[config.mk]
export PLATFORM = asap7
export DESIGN_NAME = phase_sequencer
export DESIGN_NICKNAME = d
export VERILOG_FILES = /design/src/rtl/phase_seq_pkg.sv /design/src/rtl/phase_sequencer_buffer.sv /design/src/rtl/phase_sequencer.sv
export SDC_FILE = /design/constraint.sdc
export NUM_CORES = 1
export LEC_CHECK = 0
export CORE_MARGIN = 1
export CORE_UTILIZATION = 46
export CORNER = BC
export DETAILED_ROUTE_END_ITERATION = 7
export DONT_BUFFER_PORTS = 1
export GPL_ROUTABILITY_DRIVEN = 0
export PLACE_DENSITY = 0.73
export SLEW_MARGIN = 25
export SYNTH_ARGS = -nofsm -noshare
export SYNTH_HDL_FRONTEND = slang
export SYNTH_SLANG_ARGS = --single-unit
export TNS_END_PERCENT = 100
[constraint.sdc]
# times in ps, capacitances in fF
create_clock -name clk -period 140 [get_ports clk]
set_clock_uncertainty 20 [all_clocks]
set_input_delay 14 -clock clk [delete_from_list [all_inputs] [get_ports clk]]
set_output_delay 14 -clock clk [all_outputs]
set_load 10 [all_outputs]
[src/rtl/phase_seq_pkg.sv]
// phase_seq_pkg
// Shared types and helpers for the phase sequencer.
//   phase_state_e : sequencer FSM state (IDLE / ACTIVE / DEAD)
//   cnt_width()   : width of a down-counter that must hold n distinct values
package phase_seq_pkg;

  typedef enum logic [1:0] {
    IDLE   = 2'd0,
    ACTIVE = 2'd1,
    DEAD   = 2'd2
  } phase_state_e;

  // Bits needed to count n-1 down to 0; never less than one bit so the
  // counter exists even when every period is a single clock.
  function automatic int cnt_width(input int n);
    return (n <= 2) ? 1 : $clog2(n);
  endfunction

endpackage

[src/rtl/phase_sequencer_buffer.sv]
// phase_buffer
// NPHASE-wide registered inverting buffer producing the high-current phase
// copies: faz_hi is ~faz_dr delayed by one clock. Reset forces all ones
// (every high-current drive inactive) asynchronously.
// Ports:
//   clk    in   system clock
//   rst_n  in   asynchronous active-low reset
//   faz_dr in   [NPHASE] active-high phase drives
//   faz_hi out  [NPHASE] registered inverted drives
module phase_buffer #(
  parameter int NPHASE = 4
) (
  input  logic              clk,
  input  logic              rst_n,
  input  logic [NPHASE-1:0] faz_dr,
  output logic [NPHASE-1:0] faz_hi
);

  logic [NPHASE-1:0] faz_hi_d;
  logic [NPHASE-1:0] faz_hi_q;

  always_comb begin
    faz_hi_d = ~faz_dr;
  end

  always_ff @(posedge clk or negedge rst_n) begin
    if (!rst_n) begin
      faz_hi_q <= '1;
    end else begin
      faz_hi_q <= faz_hi_d;
    end
  end

  assign faz_hi = faz_hi_q;

endmodule

[src/rtl/phase_sequencer.sv]
// phase_sequencer
// Multi-phase timing generator: NPHASE non-overlapping one-hot drive pulses,
// each PH_CYCLES clocks long and followed by DEAD_CYCLES clocks of dead time,
// with run/stop control, a cycle-complete strobe and inverted high-current
// copies of the drives.
//
// Optional feature macro: PHASE_SEQ_STEP_EN
//   defined   : in IDLE with run=0 a sampled step executes exactly one phase
//               and step_ack pulses when IDLE is re-entered.
//   undefined : step is ignored and step_ack stays 0.
//
// Ports:
//   clk          in   system clock, rising edge
//   rst_n        in   asynchronous active-low reset
//   run          in   level, high = free-run the phase sequence
//   step         in   single-step request (only with PHASE_SEQ_STEP_EN)
//   step_ack     out  one-clock pulse when a stepped phase completes
//   faz_dr       out  [NPHASE] one-hot active-high phase drives
//   faz_hi       out  [NPHASE] inverted drives, one clock behind faz_dr
//   phase_idx    out  [IW] current phase (next phase when idle)
//   cycle_strobe out  one-clock pulse on the final clock of phase NPHASE-1
//   state_dbg    out  FSM state register, for observation only
//
// Every output is a register fed from the FSM state registers, so the output
// timeline runs one clock behind the internal state: run sampled in IDLE at
// edge N moves the FSM to ACTIVE at N and faz_dr rises after N+1.
//
// Parameter legality: NPHASE >= 2, PH_CYCLES >= 1, DEAD_CYCLES >= 0.
module phase_sequencer
  import phase_seq_pkg::*;
#(
  parameter int NPHASE      = 4,
  parameter int PH_CYCLES   = 2,
  parameter int DEAD_CYCLES = 1,
  parameter int IW          = $clog2(NPHASE)
) (
  input  logic              clk,
  input  logic              rst_n,
  input  logic              run,
  input  logic              step,
  output logic              step_ack,
  output logic [NPHASE-1:0] faz_dr,
  output logic [NPHASE-1:0] faz_hi,
  output logic [IW-1:0]     phase_idx,
  output logic              cycle_strobe,
  output phase_state_e      state_dbg
);

  localparam int CNT_N = (PH_CYCLES > DEAD_CYCLES) ? PH_CYCLES : DEAD_CYCLES;
  localparam int CW    = cnt_width(CNT_N);

  // Counter reload values: the counter runs down to 0 on the last clock.
  localparam logic [CW-1:0]     PH_LAST   = CW'(PH_CYCLES - 1);
  localparam logic [CW-1:0]     DEAD_LAST = CW'((DEAD_CYCLES > 0) ? DEAD_CYCLES - 1 : 0);
  localparam logic [IW-1:0]     IDX_LAST  = IW'(NPHASE - 1);
  localparam logic [NPHASE-1:0] ONE_HOT0  = NPHASE'(1);

  // FSM and sequencing state
  phase_state_e state_d, state_q;
  logic [CW-1:0] cnt_d, cnt_q;
  logic [IW-1:0] idx_d, idx_q;
  logic          stepping_d, stepping_q;  // current phase was started by step

  // Registered outputs
  logic [NPHASE-1:0] faz_dr_d, faz_dr_q;
  logic [IW-1:0]     phase_idx_d, phase_idx_q;
  logic              cycle_strobe_d, cycle_strobe_q;
  logic              step_ack_d, step_ack_q;

  logic phase_end;  // final clock of the current phase (ACTIVE or DEAD)
  logic step_go;    // qualified single-step request

`ifdef PHASE_SEQ_STEP_EN
  // run has priority: a step coinciding with run is just a normal start.
  assign step_go = step & ~run;
`else
  assign step_go = step & 1'b0;
`endif

  // ---------------------------------------------------------------------
  // State register
  // ---------------------------------------------------------------------
  always_ff @(posedge clk or negedge rst_n) begin
    if (!rst_n) begin
      state_q        <= IDLE;
      cnt_q          <= '0;
      idx_q          <= '0;
      stepping_q     <= 1'b0;
      faz_dr_q       <= '0;
      phase_idx_q    <= '0;
      cycle_strobe_q <= 1'b0;
      step_ack_q     <= 1'b0;
    end else begin
      state_q        <= state_d;
      cnt_q          <= cnt_d;
      idx_q          <= idx_d;
      stepping_q     <= stepping_d;
      faz_dr_q       <= faz_dr_d;
      phase_idx_q    <= phase_idx_d;
      cycle_strobe_q <= cycle_strobe_d;
      step_ack_q     <= step_ack_d;
    end
  end

  // ---------------------------------------------------------------------
  // Next-state logic
  // ---------------------------------------------------------------------
  always_comb begin
    state_d    = state_q;
    cnt_d      = cnt_q;
    idx_d      = idx_q;
    stepping_d = stepping_q;
    phase_end  = 1'b0;

    unique case (state_q)
      IDLE: begin
        stepping_d = 1'b0;
        if (run) begin
          state_d = ACTIVE;
          cnt_d   = PH_LAST;
        end else if (step_go) begin
          state_d    = ACTIVE;
          cnt_d      = PH_LAST;
          stepping_d = 1'b1;
        end
      end
      ACTIVE: begin
        if (cnt_q != '0) begin
          cnt_d = cnt_q - CW'(1);
        end else if (DEAD_CYCLES > 0) begin
          state_d = DEAD;
          cnt_d   = DEAD_LAST;
        end else begin
          phase_end = 1'b1;
        end
      end
      DEAD: begin
        if (cnt_q != '0) begin
          cnt_d = cnt_q - CW'(1);
        end else begin
          phase_end = 1'b1;
        end
      end
      default: begin
        state_d = IDLE;
        cnt_d   = '0;
      end
    endcase

    // Phase-end: advance the index; run decides between the next phase and
    // stopping. A stepped phase keeps its flag through IDLE entry so the
    // acknowledge can be produced from IDLE.
    if (phase_end) begin
      idx_d = (idx_q == IDX_LAST) ? '0 : idx_q + IW'(1);
      if (run) begin
        state_d    = ACTIVE;
        cnt_d      = PH_LAST;
        stepping_d = 1'b0;
      end else begin
        state_d = IDLE;
        cnt_d   = '0;
      end
    end
  end

  // ---------------------------------------------------------------------
  // Output logic (decoded from current state, registered above)
  // ---------------------------------------------------------------------
  always_comb begin
    faz_dr_d       = '0;
    phase_idx_d    = idx_q;
    cycle_strobe_d = phase_end && (idx_q == IDX_LAST);
    step_ack_d     = (state_q == IDLE) && stepping_q;
    if (state_q == ACTIVE) begin
      faz_dr_d = ONE_HOT0 << idx_q;
    end
  end

  phase_buffer #(
    .NPHASE (NPHASE)
  ) u_phase_buffer (
    .clk    (clk),
    .rst_n  (rst_n),
    .faz_dr (faz_dr_q),
    .faz_hi (faz_hi)
  );

  assign faz_dr       = faz_dr_q;
  assign phase_idx    = phase_idx_q;
  assign cycle_strobe = cycle_strobe_q;
  assign step_ack     = step_ack_q;
  assign state_dbg    = state_q;

endmodule

Yosys cells after proc, flatten, opt, wreduce, memory -nomap -nowiden
Cells that the tools add are included.

cells by class
  $add $sub $neg = 2
  equality and inequality tests = 6
  shift operators = 1
  multiplexer cells = 17
  bitwise logic cells = 1
  reduce and logical (&&, ||, !) cells = 5

operators with widths
  operator                                                                number
  1-bit 2-to-1 mux                                                        10
  2-bit 2-to-1 mux                                                        4
  3-bit inequality test (second input constant)                           2
  2-bit one-hot mux with 3 select lines                                   1
  2-bit equality test (second input constant)                             2
  4-bit 2-to-1 mux                                                        1
  4-bit inverter                                                          1
  1-bit by 2-bit left shift with 4-bit output (first input constant)      1
  3-bit AND reduction                                                     1
  2-bit by 1-bit adder with 2-bit output (second input constant)          1
  2-bit by 1-bit equality test with 1-bit output (second input constant)  1
  1-bit logical AND                                                       2
  2-bit logical NOT                                                       1
  2-bit inequality test (second input constant)                           1
  1-bit one-hot mux with 2 select lines                                   1
  2-bit OR reduction                                                      1
  1-bit subtractor (second input constant)                                1

word-level totals
  bits in registers = 18
  logic and storage cells = 41

Depth between registers and ports, before layout
Gate-level depths: netlist of the first run.

  depth after elaboration = 4
  gate-level depth with buffers = 4
  depth with buffers taken out = 3

By module
From an unflattened synthesis of the first run, not the netlist that was laid out.

second synthesis, totals
  cell total of the unflattened synthesis = 65
  area, all modules = 10.570 um2

by module, submodules not included
  module           times used  cells each  area each (um2)  sequential area each (um2)
  phase_sequencer  1           52          8.427            5.307
  phase_buffer     1           13          2.143            1.516

Worst setup path before layout of the first run
Ideal clock, no wire load.

  path kind = reg-to-reg
  start = register state_q[1] (netlist: state_dbg[1])
  end = register idx_q[1]
  library setup time = 15.5 ps
  data arrival time = 125.6 ps
  required time = 104.5 ps
  path slack = -21.1 ps
  stages on the path, launching flop included = 4
  clock period less this slack = 161.1 ps
  path through = DFFASRHQNx1 -> INVx5 -> AND4x2 -> XNOR2x1

between the ends
  word-level cells in the longest chain between the ends = 2

RTL lines
  item                    line                    source
  start, declared         phase_sequencer.sv:59   phase_state_e state_d, state_q;
  start signal, assigned  phase_sequencer.sv:94   state_q <= state_d;
  2-bit equality test     phase_sequencer.sv:115  unique case (state_q)
  1-bit 2-to-1 mux        phase_sequencer.sv:115
  end signal, assigned    phase_sequencer.sv:96   idx_q <= idx_d;
  end, declared           phase_sequencer.sv:61   logic [IW-1:0] idx_d, idx_q;

Every way passes these cells.
A chain may end at the register's enable or synchronous reset.

Worst setup path after layout of the first run
  start = register state_q[0] (netlist: state_dbg[0])
  end = register idx_q[1]

The elaborated chain is that of the path after synthesis.

==> flow_summary_export.csv, run 1 <==
group,metric,value,unit
outcome,status,"finished, violations left",
outcome,violations,"setup timing",
drt,routedWlPerCell,1.23,µm
logic_synthesis,synth.avg_cell_area,0.171,µm²
power,power.switching,0.440,mW
drt,m2_length,48,µm
drt,routed-wl-m4,21,µm
clocking,clk_pin_slew,20,ps
sta,setup_viol,11,
die,ios,18,
sta,fmax,6570,MHz
logic_synthesis,netlist_area,10.1,µm²
sta,final.min_clock_period,152,ps
clocking,tritoncts,"built",
finish,final_util,0.671,
logic_synthesis,ys.warnings.count,1,
logic_synthesis,ys_seq_elements,18,
setup_path,cp_common_cell,"BUFx6f",
drt,via_per_inst,4.58,
logic_synthesis,synth_comb_area_leader,"simple AND/OR/NAND/NOR gates",
finish,regArea,6.82,µm²
min_path,worst_hold_path_type,"input port to async pin",
logic_synthesis,synth_largest_area_cell,"DFFASRHQNx1",
power,p_leak,6.53,nW
power,internal-power,0.523,mW
sta,final_max_slew_viol_count,0,
logic_synthesis,synthTopCellsByArea,"DFFASRHQNx1 68%, INVx1 6.9%, AND3x1 5.2%",
die,coreArea,21.3,µm²
setup_path,arrival,151,ps
job,max_cap_violations,0,
logic_synthesis,synthCells,59,
sta,finalHoldViolCount,0,
power,seq_power_share,0.346,
placement,placed_area,12.2,µm²
finish,num_antenna_cells,0,
placement,placed_cells,114,
sta,timing.final.ws_setup,-12.3,ps
logic_synthesis,synthAdderAreaFrac,0,
power,netSwitchingFraction,0.457,
logic_synthesis,synth-seq-area-share,0.676,
setup_path,cp-end-kind,"flop",
setup_path,cp_slowest_cell,"DFFASRHQNx1",
placement,port_buffers,0,
drt,routed-via-count,605,
finish,multi_input_comb_area,2.11,µm²
sta,tns,-87.3,ps
power,total_power,0.964,mW
setup_path,cp-start-kind,"flop",
finish,areaGrowthSynthToFinish,41.8,%
setup_path,crit_buf_inv,2,
setup_path,path_class,"flop to flop",
drt,drt_pass1_iterations,3,
logic_synthesis,synth-compound-area-share,0.0621,
setup_path,reg2reg_setup_slack,-12,ps
setup_path,cp_cell_sequence,"BUFx6f -> BUFx6f -> AND4x2 -> XNOR2x1",
setup_path,crit_required,139,ps
clocking,cts_buffer_depth,2,
drt,drc,0,
sta,worst-slew-pin-transition,60.8,ps
die,die_h,6.68,µm
clocking,clk-insertion-delay-late,32,ps
placement,place_hpwl,107,µm
logic_synthesis,synth_xor_area_frac,0.0332,
clocking,cts_buffers,3,
logic_synthesis,netlist-cell-type-count,18,
sta,fin_crit_sh,1.09,
global_routing,grt_overflow,0,
finish,fin_cells,132,
finish,fillers,124,
die,die_x,6.68,µm
finish,drive_above_1_share,0.469,
logic_synthesis,synth_top_area_share,0.676,
power,p_comb_frac,0.568,
power,clockPowerShare,0.086,
drt,finalWirelength,163,µm
die,die-area,44.7,µm²
sta,rsz0062_at_grt,"yes",
clocking,htreeDepth,1,
global_routing,grt_pass1_wl,266,µm
placement,post-place-ws,-1.41,ps
setup_path,path_max_fanout,4,
die,rows,17,
global_routing,globalRouteTotalUtil,0.0499,
clocking,cts_num_sinks,18,
power,vdd_ir_drop_max,0.0232,V
drt,wl_m3,86,µm
power,power_density,67400,nW/µm²
global_routing,grt_max_degree,19,
drt,drt_iter0_drc,32,
setup_path,cpPeakStageDelay,44,ps
sta,hold_ws,1.15,ps
drt,detail-route-antenna-nets,0,
die,start_util,0.473,
global_routing,grt_pass1_vias,612,
logic_synthesis,synthSimpleGateAreaFrac,0.114,
sta,relSlewSlack,0.810,
setup_path,cpLargestDelayFamily,"flip-flops",
clocking,cts_root_buf,"BUFx2",
finish,layout.nets,104,
finish,finalInstanceArea,14.3,µm²
==> final timing paths <==
| path | depth (start not counted) | end | from |
|---|---|---|---|
| setup reg to reg | 4 | idx_q[1] | state_dbg[0] |
| setup / recovery | 4 | idx_q[1] | state_dbg[0] |
| hold / removal | 4 | step_ack | rst_n |
| min in group clk | 5 | state_dbg[0] | run |
| hold reg to reg | 0 | u_phase_buffer.faz_hi[3] | faz_dr[3] |
| max in group asynchronous | 4 | u_phase_buffer.faz_hi[2] | rst_n |
==> repair_timing <==
action                                 CTS  global route
pin swaps                                0             2
setup buffers                            3             4
setup endpoints to repair               20            15
endpoints found under the hold margin   21             1
hold buffers                             7             1
gates resized for setup                 16             8
==> per-layer routing <==
metal / track usage / part of all wire / up-vias
M1: - / - / 231
M7: 0 / 0 / -
M3: 0.0996 / 0.53 / 33
M4: 0.0243 / 0.13 / 13
M6: 0 / 0 / 0
M2: 0.0939 / 0.29 / 328
M5: 0.0289 / 0.043 / 0
==> synth_stat cells (all sizes together) <==
library cell,number
AND2,4
AOI21,1
AND4,1
OA21,1
OA22,1
AO21,3
BUF,1
XNOR2,2
AND3,6
OR4,1
DFFASRHQN,18
INV,19
TIEHI,1
==> power by group through the flow <==
stage,clock network [mW],registers [mW],logic [mW]
after floorplan,0,0.331,0.362
after global placement,0,0.324,0.417
after detailed placement,0,0.327,0.421
after CTS,0.0845,0.330,0.478
after global routing,0.0914,0.337,0.561
final,0.0834,0.333,0.547
==> sequential cells by signal, summed over array words and instances (netlist names) <==
signal                 cells
idx_q                      2
phase_idx                  2
faz_dr                     4
state_dbg                  2
stepping_q                 1
cycle_strobe               1
step_ack                   1
cnt_q                      1
u_phase_buffer.faz_hi      4
==> layout make-up <==
type	instances	area share
sequential	18	0.477
timing repair buffer	20	0.151
multi-input combinational	20	0.148
inverter	19	0.0846
tap	34	0.0693
tie	18	0.0550
clock buffer	3	0.0153
==> layout by cell type (no fill, tap or decap), drive strengths merged <==
master and n:
BUF 23, INV 19, DFFASRHQN 18, TIEHI 18, AND3 6, AND2 4, AO21 3, XNOR2 2
AND4 1, AOI21 1, OR4 1, OA22 1, OA21 1
==> worst reg2reg max path: stages, from the launching register on <==
cell         delay [ps]
DFFASRHQNx1          44
BUFx6f               17
BUFx6f               13
AND4x2               28
XNOR2x1              16
==> cell families after synthesis <==
family,count (synthesis)
XOR/XNOR,2
other,1
buffers and inverters,20
flip-flops,18
AO/OA/AOI/OAI,6
AND/OR/NAND/NOR,12
Power figures use the tool's default switching activity.
==> inputs of run 2 (changes only) <==
Settings changed: PLACE_DENSITY 0.73 to 0.7.
Clock period 140 ps to 150 ps, I/O delays scaled along.
==> run 2 against run 1 <==
Compared with the run above: the run still ends with setup timing unresolved; non-clock buffer count shrank 5; utilization shrank 4.0 points; setup slack gained 6.6 ps; largest cell class unchanged; maximum frequency shrank 2.2%.
==> flow_summary_export.csv, run 2 (synthesized netlist as in run 1, its figures left out) <==
group,metric,value,unit
outcome,status,"finished, violations left",
outcome,violations,"setup timing",
die,ios,18,
finish,layout.nets,99,
sta,worst-slew-pin-transition,65.1,ps
min_path,worst_hold_path_type,"input port to flop",
placement,place_hpwl,98.2,µm
power,power.switching,0.385,mW
power,p_comb_frac,0.538,
setup_path,crit_required,149,ps
global_routing,grt_pass1_vias,623,
setup_path,cpLargestDelayFamily,"flip-flops",
finish,fin_cells,127,
setup_path,path_max_fanout,6,
finish,drive_above_1_share,0.355,
clocking,cts_buffers,3,
clocking,cts_root_buf,"BUFx2",
global_routing,grt_overflow,0,
placement,placed_cells,114,
sta,fmax,6420,MHz
sta,final.min_clock_period,156,ps
setup_path,cp-start-kind,"flop",
die,die_h,6.68,µm
drt,routedWlPerCell,1.13,µm
finish,fillers,121,
sta,timing.final.ws_setup,-5.69,ps
placement,placed_area,12.2,µm²
drt,drc,0,
clocking,clk-insertion-delay-late,32,ps
clocking,cts_buffer_depth,2,
setup_path,crit_buf_inv,2,
power,clockPowerShare,0.095,
global_routing,grt_pass1_wl,251,µm
drt,via_per_inst,4.69,
power,vdd_ir_drop_max,0.0199,V
setup_path,cp_slowest_cell,"DFFASRHQNx1",
sta,setup_viol,6,
finish,finalInstanceArea,13.5,µm²
die,die_x,6.68,µm
clocking,clk_pin_slew,21,ps
sta,finalHoldViolCount,0,
sta,tns,-16.9,ps
sta,rsz0062_at_grt,"yes",
setup_path,path_class,"flop to flop",
setup_path,cp_cell_sequence,"BUFx6f -> BUFx3 -> AND3x1 -> XNOR2x2",
power,total_power,0.827,mW
power,internal-power,0.442,mW
clocking,htreeDepth,1,
placement,port_buffers,0,
drt,finalWirelength,143,µm
die,die-area,44.7,µm²
sta,final_max_slew_viol_count,0,
global_routing,grt_max_degree,19,
finish,mostFrequentLayoutCells,"18 x DFFASRHQNx1, 18 x TIEHIx1, 12 x INVx1, 10 x BUFx2, 6 x AND3x1",
global_routing,globalRouteTotalUtil,0.0448,
drt,drt_pass1_iterations,2,
setup_path,cpPeakStageDelay,48,ps
die,rows,17,
sta,relSlewSlack,0.797,
drt,detail-route-antenna-nets,0,
job,max_cap_violations,0,
drt,drt_iter0_drc,1,
die,coreArea,21.3,µm²
finish,areaGrowthSynthToFinish,33.4,%
clocking,tritoncts,"built",
setup_path,cp-end-kind,"flop",
sta,fin_crit_sh,1.04,
drt,routed-via-count,595,
power,p_leak,5.59,nW
setup_path,arrival,155,ps
power,power_density,61400,nW/µm²
power,netSwitchingFraction,0.466,
clocking,cts_num_sinks,18,
die,start_util,0.473,
power,seq_power_share,0.367,
finish,num_antenna_cells,0,
## run 2: layer usage
metal	vias up	wire length, µm	GRT usage	part of all wire
M3	38	68	0.0834	0.48
M2	327	47	0.0921	0.33
M4	9	21	0.0262	0.15
M7	-	0	0	0
M1	221	-	-	-
M5	0	5	0.0209	0.035
M6	0	0	0	0
## run 2: path summary, 6_finish.rpt
check | start | cells after the start | endpoint | slack (ps)
max | state_dbg[0] | 4 | idx_q[0] | -6
min | run | 4 | state_dbg[0] | 1
max reg2reg | state_dbg[0] | 4 | idx_q[0] | -6
min reg2reg | faz_dr[0] | 0 | u_phase_buffer.faz_hi[0] | 10
max in group asynchronous | rst_n | 4 | u_phase_buffer.faz_hi[2] | 75
min in group asynchronous | rst_n | 4 | cnt_q | 1
## run 2: through the flow
stage          setup WS (ps)  utilization  hold WS (ps)
6_report               -5.69        0.631          1.02
3_5_place_dp            8.32        0.571         -27.0
4_1_cts                -3.65        0.629         0.820
5_1_grt                -8.10        0.631         0.718
2_1_floorplan          -10.9            -         -30.8
3_3_place_gp            9.00        0.571         -26.7
## run 2: cell type report
class                      count  area (µm²)  share of cell area
sequential                    18        6.82               0.507
multi-input combinational     20        2.11               0.157
timing repair buffer          15        1.50               0.112
inverter                      19        1.02              0.0758
tap                           34       0.991              0.0737
tie                           18       0.787              0.0585
clock buffer                   3       0.219              0.0163
## run 2: worst min-delay path, delay by kind of cell
family | cells | cell delay [ps]
compound gates | 2 | 28
buf+inv | 2 | 24
## run 2: timing repair
action / CTS / global route
pin swaps: 0 / 1
cloned: 0 / 0
setup buffers: 3 / 1
setup endpoints to repair: 2 / 11
gates resized for setup: 5 / 4
endpoints found under the hold margin: 21 / 0
hold buffers: 7 / 0
## run 2: power groups by stage
stage | Clock, mW | Sequential (mW) | Combinational (mW)
after floorplan | 0 | 0.309 | 0.338
after global placement | 0 | 0.306 | 0.386
after detailed placement | 0 | 0.307 | 0.388
after CTS | 0.0795 | 0.300 | 0.445
after global routing | 0.0846 | 0.308 | 0.457
final | 0.0785 | 0.303 | 0.445
==> inputs of run 3 (changes only) <==
Settings changed: CORE_UTILIZATION 46 to 59, PLACE_DENSITY 0.7 to 0.84.
Clock period 150 ps to 170 ps, I/O delays scaled along.
==> run 3 against run 2 <==
Compared with the run above: the run now ends clean; combinational power fell by 23%; register-to-register slack improved by 13 ps; sequential share of layout area is 1.9 points higher; global-route usage is 1.3 points higher; non-clock buffer count fell by 2; worst hold slack better by 1.6 ps; sequential power fell by 10%; first-iteration DRC count grew to 13 times the previous value; total power shrank 14%; count of clock-buffer cells in the layout up 1; flip-flop and latch count unchanged; final cell count fell by 3.9%; highest routed layer unchanged.
==> flow_summary_export.csv, run 3 (synthesized netlist as in run 1, its figures left out) <==
group,metric,value,unit
outcome,status,"complete, no violations",
drt,drc,0,
power,p_leak,5.25,nW
global_routing,grt_pass1_vias,570,
finish,num_antenna_cells,0,
clocking,clk_pin_slew,22,ps
setup_path,path_max_fanout,5,
sta,final.min_clock_period,162,ps
die,rows,15,
global_routing,grt_overflow,0,
drt,finalWirelength,146,µm
sta,setup_viol,0,
power,power.switching,0.332,mW
clocking,cts_buffer_depth,2,
die,die-area,37.6,µm²
job,max_cap_violations,0,
sta,relSlewSlack,0.794,
finish,areaGrowthSynthToFinish,28.6,%
min_path,worst_hold_path_type,"input port to flop",
clocking,tritoncts,"built",
sta,fin_crit_sh,0.956,
setup_path,reg2reg_from,"state_dbg[1]",
setup_path,crit_required,172,ps
clocking,cts_buffers,3,
drt,detail-route-antenna-nets,0,
placement,place_hpwl,105,µm
setup_path,endpoint,"stepping_q",
finish,drive_above_1_share,0.304,
die,die_x,6.14,µm
power,internal-power,0.379,mW
power,power_density,54800,nW/µm²
drt,drt_iter0_drc,13,
clocking,clk-insertion-delay-late,33,ps
setup_path,rr_worst_depth,5,
power,total_power,0.711,mW
die,start_util,0.607,
power,seq_power_share,0.383,
placement,port_buffers,0,
power,netSwitchingFraction,0.467,
sta,rsz0062_at_grt,"no",
setup_path,worstSetupStartpoint,"state_dbg[1]",
power,vdd_ir_drop_max,0.0150,V
die,ios,18,
drt,via_per_inst,4.78,
setup_path,path_class,"flop to flop",
finish,mostFrequentLayoutCells,"18 x DFFASRHQNx1, 18 x TIEHIx1, 16 x INVx1, 11 x BUFx2, 6 x AND3x1",
clocking,cts_root_buf,"BUFx2",
setup_path,cp-start-kind,"flop",
die,coreArea,16.6,µm²
sta,worst-slew-pin-transition,65.8,ps
global_routing,globalRouteTotalUtil,0.0575,
power,clockPowerShare,0.138,
clocking,cts_num_sinks,18,
clocking,htreeDepth,1,
setup_path,reg2reg_setup_slack,8,ps
finish,layout.nets,97,
setup_path,reg2reg_to,"stepping_q",
finish,final_util,0.781,
setup_path,cp-end-kind,"flop",
power,p_comb_frac,0.479,
sta,tns,0,ps
drt,routedWlPerCell,1.20,µm
global_routing,grt_pass1_wl,250,µm
drt,drt_pass1_iterations,2,
sta,finalHoldViolCount,0,
die,die_h,6.14,µm
setup_path,arrival,165,ps
sta,final_max_slew_viol_count,0,
sta,fmax,6150,MHz
drt,routed-via-count,583,
global_routing,grt_max_degree,19,
==> run 3: changes by cell type in the layout (fill, tap and decap cells not counted), sizes merged <==
| cell | before | now |
|---|---|---|
| BUF | 18 | 17 |
==> run 3: worst max-delay path: stages, from the launching register on <==
cell,delay [ps]
DFFASRHQNx1,55
BUFx3,23
AO21x1,17
BUFx2,14
AOI21x1,8
BUFx2,14
==> run 3: through the flow <==
stage	cells	setup WS, ps	instance area [µm²]	hold slack, ps
4_1_cts	121	2.16	12.9	1.99
5_1_grt	122	4.06	13.0	2.40
3_5_place_dp	109	23.0	11.9	-25.5
2_1_floorplan	76	8.90	10.8	-28.8
6_report	122	7.50	13.0	2.66
3_3_place_gp	109	24.6	11.9	-25.0
==> run 3: how the worst min path moves through the flow <==
stage / start / cells past startpoint / slack [ps] / end
after floorplan: rst_n / 0 / -29 / u_phase_buffer.faz_hi[0]
after global placement: rst_n / 0 / -25 / u_phase_buffer.faz_hi[1]
after detailed placement: rst_n / 0 / -26 / u_phase_buffer.faz_hi[1]
after CTS: run / 4 / 2 / state_dbg[0]
after global routing: run / 4 / 2 / state_dbg[0]
final: run / 4 / 3 / state_dbg[0]
==> run 3: area by class of cell <==
cell class	instances	area, µm²
flip-flops and latches	18	6.82
fillers	72	3.65
multi-input cells	20	2.11
repair buffers	13	1.02
inverters	19	0.962
well taps	30	0.875
tie cells	18	0.787
clock buffers	4	0.394
==> run 3: what timing repair did <==
action | in CTS | in global routing
endpoints found under the hold margin | 21 | 0
setup buffers | 0 | 1
resized for setup | 0 | 0
setup endpoints to repair | 0 | 1
hold buffers | 8 | 0
==> run 3: power by group through the flow <==
stage	combinational (mW)	sequential (mW)	clock [mW]
CTS	0.329	0.278	0.0987
detailed placement	0.319	0.283	0
floorplan	0.298	0.272	0
finish	0.341	0.272	0.0981
global placement	0.316	0.281	0
global route	0.352	0.277	0.103
==> run 3: metal layers <==
metal | vias to the layer above | global-route usage | part of all wire | routed length [µm]
M2 | 312 | 0.110 | 0.27 | 40
M7 | - | 0 | 0 | 0
M5 | 0 | 0.0449 | 0.082 | 12
M6 | 0 | 0 | 0 | 0
M3 | 41 | 0.109 | 0.50 | 73
M1 | 218 | - | - | -
M4 | 12 | 0.0236 | 0.14 | 20
